[src/rtl/ctrl_decode.sv]
// ctrl_decode: instruction decode stage between fetch and execute.
// Turns a 16-bit instruction into ALU op, branch code, register indices,
// immediate and control flags, held in a registered output stage with
// valid/ready handshakes on both sides. Also provides taken-branch flush,
// a HALT/RESUME state machine and a count of ops handed to execute.
module ctrl_decode #(
  parameter int DATA_W    = 16,
  parameter int ALUCTRL_W = 3,
  parameter int BRANCH_W  = 3,
  parameter int REG_W     = 4
) (
  input  logic                 i_clk,
  input  logic                 i_rst,
  input  logic                 i_in_valid,
  output logic                 o_in_ready,
  input  logic [DATA_W-1:0]    i_instr,
  input  logic                 i_flush,
  input  logic                 i_resume,
  output logic                 o_out_valid,
  input  logic                 i_out_ready,
  output logic [ALUCTRL_W-1:0] o_aluctrl,
  output logic [BRANCH_W-1:0]  o_branch,
  output logic [REG_W-1:0]     o_rd,
  output logic [REG_W-1:0]     o_rs,
  output logic [REG_W-1:0]     o_rt,
  output logic [DATA_W-1:0]    o_imm,
  output logic                 o_alusrc,
  output logic                 o_regwrite,
  output logic                 o_memread,
  output logic                 o_memwrite,
  output logic                 o_halted,
  output logic [15:0]          o_issue_cnt
);

  localparam logic [DATA_W-1:0] HALT_INSTR = DATA_W'(16'h0FFF);

  typedef enum logic {S_RUN, S_HALTED} state_t;

  state_t               r_state;
  logic                 r_halted;
  logic                 r_out_valid;
  logic [ALUCTRL_W-1:0] r_aluctrl;
  logic [BRANCH_W-1:0]  r_branch;
  logic [REG_W-1:0]     r_rd, r_rs, r_rt;
  logic [DATA_W-1:0]    r_imm;
  logic                 r_alusrc, r_regwrite, r_memread, r_memwrite;
  logic [15:0]          r_issue_cnt;

  logic [3:0]           w_op;
  logic [ALUCTRL_W-1:0] w_aluctrl;
  logic [BRANCH_W-1:0]  w_branch;
  logic [DATA_W-1:0]    w_imm;
  logic                 w_alusrc, w_regwrite, w_memread, w_memwrite;
  logic                 w_in_ready, w_accept, w_is_halt, w_load, w_handoff;

  assign w_op      = i_instr[15:12];
  assign w_in_ready = (r_state == S_RUN) && (!r_out_valid || i_out_ready);
  assign w_accept  = i_in_valid && w_in_ready;
  assign w_is_halt = (i_instr == HALT_INSTR);
  // A flush drops whatever is accepted in the same cycle, HALT included.
  assign w_load    = w_accept && !w_is_halt && !i_flush;
  assign w_handoff = r_out_valid && i_out_ready;

  // Combinational opcode decode into ALU op, branch code, immediate and flags.
  always_comb begin
    // NOTE: every output gets a default before the case so no path leaves one unassigned and infers a latch.
    w_aluctrl  = '0;
    w_branch   = '0;
    w_imm      = '0;
    w_alusrc   = 1'b0;
    w_regwrite = 1'b0;
    w_memread  = 1'b0;
    w_memwrite = 1'b0;
    case (w_op)
      4'h0: ;  // NOP: everything stays zero
      4'h1: begin w_aluctrl = ALUCTRL_W'(0); w_regwrite = 1'b1; end  // MOV
      4'h2: begin w_aluctrl = ALUCTRL_W'(1); w_regwrite = 1'b1; end  // ADD
      4'h3: begin w_aluctrl = ALUCTRL_W'(2); w_regwrite = 1'b1; end  // AND
      4'h4: begin w_aluctrl = ALUCTRL_W'(3); w_regwrite = 1'b1; end  // XOR
      4'h5: begin w_aluctrl = ALUCTRL_W'(4); w_regwrite = 1'b1; end  // OR
      4'h6: begin w_aluctrl = ALUCTRL_W'(5); w_regwrite = 1'b1; end  // NOT
      4'h7: begin w_aluctrl = ALUCTRL_W'(6); w_regwrite = 1'b1; end  // SHL
      4'h8: begin w_aluctrl = ALUCTRL_W'(7); w_regwrite = 1'b1; end  // SHR
      4'h9: begin  // ADDI
        w_aluctrl  = ALUCTRL_W'(1);
        w_regwrite = 1'b1;
        w_alusrc   = 1'b1;
        w_imm      = {{(DATA_W-4){1'b0}}, i_instr[3:0]};
      end
      4'hA: begin  // LD: address = rs + imm4
        w_aluctrl  = ALUCTRL_W'(1);
        w_regwrite = 1'b1;
        w_memread  = 1'b1;
        w_alusrc   = 1'b1;
        w_imm      = {{(DATA_W-4){1'b0}}, i_instr[3:0]};
      end
      4'hB: begin  // ST: address = rs + imm4, no register write-back
        w_aluctrl  = ALUCTRL_W'(1);
        w_memwrite = 1'b1;
        w_alusrc   = 1'b1;
        w_imm      = {{(DATA_W-4){1'b0}}, i_instr[3:0]};
      end
      4'hC: begin  // JMP: 12-bit signed offset
        w_branch = BRANCH_W'(1);
        w_imm    = {{(DATA_W-12){i_instr[11]}}, i_instr[11:0]};
      end
      4'hD: begin w_branch = BRANCH_W'(2); w_imm = {{(DATA_W-4){i_instr[3]}}, i_instr[3:0]}; end  // BGT
      4'hE: begin w_branch = BRANCH_W'(3); w_imm = {{(DATA_W-4){i_instr[3]}}, i_instr[3:0]}; end  // BLT
      4'hF: begin w_branch = BRANCH_W'(4); w_imm = {{(DATA_W-4){i_instr[3]}}, i_instr[3:0]}; end  // BEQ
    endcase
  end

  // RUN/HALTED state machine; HALT takes effect only if not flushed the same cycle.
  always_ff @(posedge i_clk or posedge i_rst) begin
    if (i_rst) begin
      // NOTE: sequential state uses non-blocking assignments so every register samples pre-edge values.
      r_state  <= S_RUN;
      r_halted <= 1'b0;
    end else begin
      case (r_state)
        S_RUN: begin
          if (w_accept && w_is_halt && !i_flush) begin
            r_state  <= S_HALTED;
            r_halted <= 1'b1;
          end
        end
        S_HALTED: begin
          if (i_resume || i_flush) begin
            r_state  <= S_RUN;
            r_halted <= 1'b0;
          end
        end
      endcase
    end
  end

  // Output stage: load on a forwarded accept, hold while execute stalls.
  always_ff @(posedge i_clk or posedge i_rst) begin
    if (i_rst) begin
      r_out_valid <= 1'b0;
      r_aluctrl   <= '0;
      r_branch    <= '0;
      r_rd        <= '0;
      r_rs        <= '0;
      r_rt        <= '0;
      r_imm       <= '0;
      r_alusrc    <= 1'b0;
      r_regwrite  <= 1'b0;
      r_memread   <= 1'b0;
      r_memwrite  <= 1'b0;
    end else begin
      if (i_flush)          r_out_valid <= 1'b0;
      else if (w_load)      r_out_valid <= 1'b1;
      else if (i_out_ready) r_out_valid <= 1'b0;

      if (w_load) begin
        r_aluctrl  <= w_aluctrl;
        r_branch   <= w_branch;
        r_rd       <= i_instr[11:8];
        r_rs       <= i_instr[7:4];
        r_rt       <= i_instr[3:0];
        r_imm      <= w_imm;
        r_alusrc   <= w_alusrc;
        r_regwrite <= w_regwrite;
        r_memread  <= w_memread;
        r_memwrite <= w_memwrite;
      end
    end
  end

  // Issue counter: every output handshake counts, even in a flush cycle.
  always_ff @(posedge i_clk or posedge i_rst) begin
    if (i_rst)          r_issue_cnt <= '0;
    else if (w_handoff) r_issue_cnt <= r_issue_cnt + 16'd1;
  end

  assign o_in_ready  = w_in_ready;
  assign o_out_valid = r_out_valid;
  assign o_aluctrl   = r_aluctrl;
  assign o_branch    = r_branch;
  assign o_rd        = r_rd;
  assign o_rs        = r_rs;
  assign o_rt        = r_rt;
  assign o_imm       = r_imm;
  assign o_alusrc    = r_alusrc;
  assign o_regwrite  = r_regwrite;
  assign o_memread   = r_memread;
  assign o_memwrite  = r_memwrite;
  assign o_halted    = r_halted;
  assign o_issue_cnt = r_issue_cnt;

endmodule
[config.mk]
export PLATFORM = asap7
export DESIGN_NAME = ctrl_decode
export DESIGN_NICKNAME = d
export VERILOG_FILES = /design/src/rtl/ctrl_decode.sv
export SDC_FILE = /design/constraint.sdc
export NUM_CORES = 1
export LEC_CHECK = 0
export BUFFER_PORTS_ARGS = -buffer_cell BUFx2_ASAP7_75t_R
export CAP_MARGIN = 40
export CORE_AREA = 2.5 2.5 12.2 10.5
export CORNER = BC
export DETAILED_ROUTE_END_ITERATION = 6
export DIE_AREA = 0 0 14.7 13
export GPL_ROUTABILITY_DRIVEN = 0
export HOLD_SLACK_MARGIN = 2.0
export MAX_ROUTING_LAYER = M5
export PLACE_DENSITY_LB_ADDON = 0.2
export SETUP_SLACK_MARGIN = 5.0
export SYNTH_ARGS = -nofsm -noshare
export SYNTH_HDL_FRONTEND = slang
export SYNTH_SLANG_ARGS = --single-unit
[constraint.sdc]
# times in ps, capacitances in fF
create_clock -name i_clk -period 210 [get_ports i_clk]
set_input_delay 21 -clock i_clk [delete_from_list [all_inputs] [get_ports i_clk]]
set_output_delay 21 -clock i_clk [all_outputs]
set_load 0.5 [all_outputs]
==> flow_summary_export.csv <==
group,metric,value,unit
status,outcome,"complete, no violations",
clocking,cts_tree,"built",
placed_design,place_ws,10.83,ps
floorplan,start_util,0.5435,
pwr,pwr_density_cell,20770,nW/um2
cells_and_area,antenna_cells,0,
pwr,p_leak,25.10,nW
cells_and_area,multi_input_area,15.43,um2
clocking,insertion_delay,43,ps
cells_and_area,utilization,0.7089,
routing,routedWlPerCell,1.796,um
grt,track_usage,0.07222,
cells_and_area,design_area,51.51,um2
worst_setup_path,start_kind,"register",
placed_design,dp_cells,461,
routing,via_count,2875,
routing,wl,889,um
synth,synth.area.top_cells,"DFFASRHQNx1 (51%), OA21x2 (8.8%), NAND2x1 (7.5%)",
hold_path,whs_path_depth,3,
worst_setup_path,cp.arrival,235,ps
timing,max_slew_margin,0.6012,
worst_setup_path,worstPathMaxFanout,3,
synth,ys_warn_count,1,
synth,syn_avg_cell_area,0.1411,um2
synth,yosysTopAreaCell,"DFFASRHQNx1",
worst_setup_path,reg2reg_slack,9,ps
floorplan,die_area,191.1,um2
floorplan,placementRows,28,
synth,ys_ff_latch,53,
pwr,vdd_drop_max,0.005246,V
placed_design,dp.final_hpwl,691,um
worst_setup_path,rr_worst_depth,5,
timing,fin_skew,4.125,ps
grt,grt_pass1_wl,1.360,mm
timing,setup-violations-final,0,
cells_and_area,nFillCells,388,
cells_and_area,final_nets,460,
routing,dr_wl_m3,393,um
placed_design,io_buffers,78,
timing,fin_ws,9.267,ps
timing,worst-slew-pin-transition,127.6,ps
floorplan,core_area,72.67,um2
cells_and_area,seq_area,20.09,um2
hold_path,hold-path-endpoint,"o_rs[3]",
clocking,cts_max_path_buffers,2,
timing,timing.hold.ws,4.640,ps
routing,postRouteAntennaNets,0,
timing,tns,0,ps
synth,yosysUniqueCellTypes,27,
clocking,cts_root_buf,"BUFx2",
routing,drt-m2-wl,319,um
cells_and_area,drive_gt1_frac,0.4214,
hold_path,hp-class,"in -> reg",
cells_and_area,final_cells,495,
grt,grt_max_degree,53,
floorplan,ios,79,
timing,hold_viol_final,0,
cells_and_area,area_growth_syn_to_layout,30.42,%
synth,synthCells,280,
routing,dr.max_layer_used,"M5",
grt,grt_pass1_vias,2616,
routing,first_pass_iters,4,
clocking,htree_levels,2,
synth,synth_area,39.50,um2
timing,rsz0062_at_grt,"no",
worst_setup_path,critPathCaptureType,"register",
synth,synth_top_area_share,0.5087,
flow_run,timing.max_cap.violations,0,
grt,gr-total-overflow,0,
timing,fmax,4982,MHz
clocking,numCtsBuffers,5,
routing,drc,0,
floorplan,die_height,13,um
hold_path,hold_start,"i_instr[7]",
timing,layout_min_cycle_time,200.7,ps
worst_setup_path,r2r-start,"o_issue_cnt[10]",
routing,post_drt_via_cell_ratio,5.808,
routing,drt_iter0_markers,71,
worst_setup_path,critPathKind,"reg -> reg",
clocking,path_clk_slew,34,ps
worst_setup_path,worstPathRequired,244,ps
synth,ys_seq_area_frac,0.5087,
floorplan,die_width,14.70,um
worst_setup_path,worstReg2RegEnd,"o_issue_cnt[15]",
timing,fin_crit_sh,0.9559,
placed_design,placed_area,48.83,um2
pwr,power,1.070,mW
clocking,clock_sinks,53,
timing,slew_violations,0,
routing,m4WireLength,108,um
## cell families after synthesis
kind of cell           after synthesis  synth area share
other                                1          0.001107
AO/OA/AOI/OAI                       61            0.1587
XOR/XNOR                            14           0.05759
buffers and inverters               76            0.1004
flip-flops                          53            0.5087
AND/OR/NAND/NOR                     75            0.1735
## Yosys cell counts, drive strengths merged
master / number
AND2: 5
AND3: 8
AND4: 5
AND5: 1
AO21: 15
AOI21: 2
AOI211: 1
AOI22: 1
BUF: 17
DFFASRHQN: 53
INV: 59
NAND2: 34
NAND3: 1
NOR2: 4
OA21: 34
OA211: 4
OAI21: 4
OR2: 4
OR3: 8
OR4: 2
OR5: 3
TIEHI: 1
XNOR2: 12
XOR2: 2
## worst max-delay path by stage
stage | startpoint | to | slack, ps | depth (start not counted)
after floorplan | o_issue_cnt[2] | o_issue_cnt[8] | 8 | 6
after global placement | o_issue_cnt[9] | o_issue_cnt[15] | 12 | 5
after detailed placement | o_issue_cnt[9] | o_issue_cnt[15] | 11 | 5
after CTS | o_issue_cnt[3] | o_issue_cnt[10] | 5 | 5
after global routing | o_issue_cnt[10] | o_issue_cnt[15] | 5 | 5
final | o_issue_cnt[10] | o_issue_cnt[15] | 9 | 5
## final cells by class
class / instances / area share
multi-input combinational: 150 / 0.2995
inverter: 59 / 0.05010
clock inverter: 2 / 0.002830
timing repair buffer: 116 / 0.1693
tap: 56 / 0.03170
tie: 53 / 0.04500
sequential: 53 / 0.3900
clock buffer: 6 / 0.01160
## layer usage
metal,track usage,vias up
M6,-,0
M3,0.09838,181
M2,0.1184,1502
M4,0.03186,58
M7,-,-
M1,-,1134
M5,0.02529,0
## power by group
group	leakage, nW	switching, mW	internal, mW	total [mW]
sequential	6.35	0.0566	0.430	0.486
combinational	18.2	0.162	0.228	0.391
clock	0.544	0.122	0.0710	0.193
total	25.1	0.341	0.729	1.07
## state kept, by name (all words and copies together), names as in the netlist
register,count
o_issue_cnt,16
o_imm,12
o_rd,4
o_rs,4
o_rt,4
o_aluctrl,3
o_branch,3
o_alusrc,1
o_halted,1
o_memread,1
o_memwrite,1
o_out_valid,1
o_regwrite,1
r_state,1
## repair_timing
item                                    in CTS  in global routing
endpoints found under the setup margin       0                  5
gates resized for setup                      0                  1
endpoints found under the hold margin       16                  7
setup buffers                                0                  2
hold buffers                                18                  6
## critical path, stage by stage, from the launching register on
cell	delay, ps
DFFASRHQNx1	48
OR5x1	43
OR3x1	27
OR5x1	41
NOR2x1	11
XNOR2x2	22
## cells in the final DEF (no fill, tap or decap), drive strengths merged, types with 3 or more instances in the layout
cell type / n
BUF: 122
INV: 61
DFFASRHQN: 53
TIEHI: 53
OA21: 34
NAND2: 34
AO21: 15
XNOR2: 12
AND3: 8
OR3: 8
AND4: 5
AND2: 5
NOR2: 4
OAI21: 4
OR2: 4
OA211: 4
OR5: 3
(Power assumes the default switching activity.)
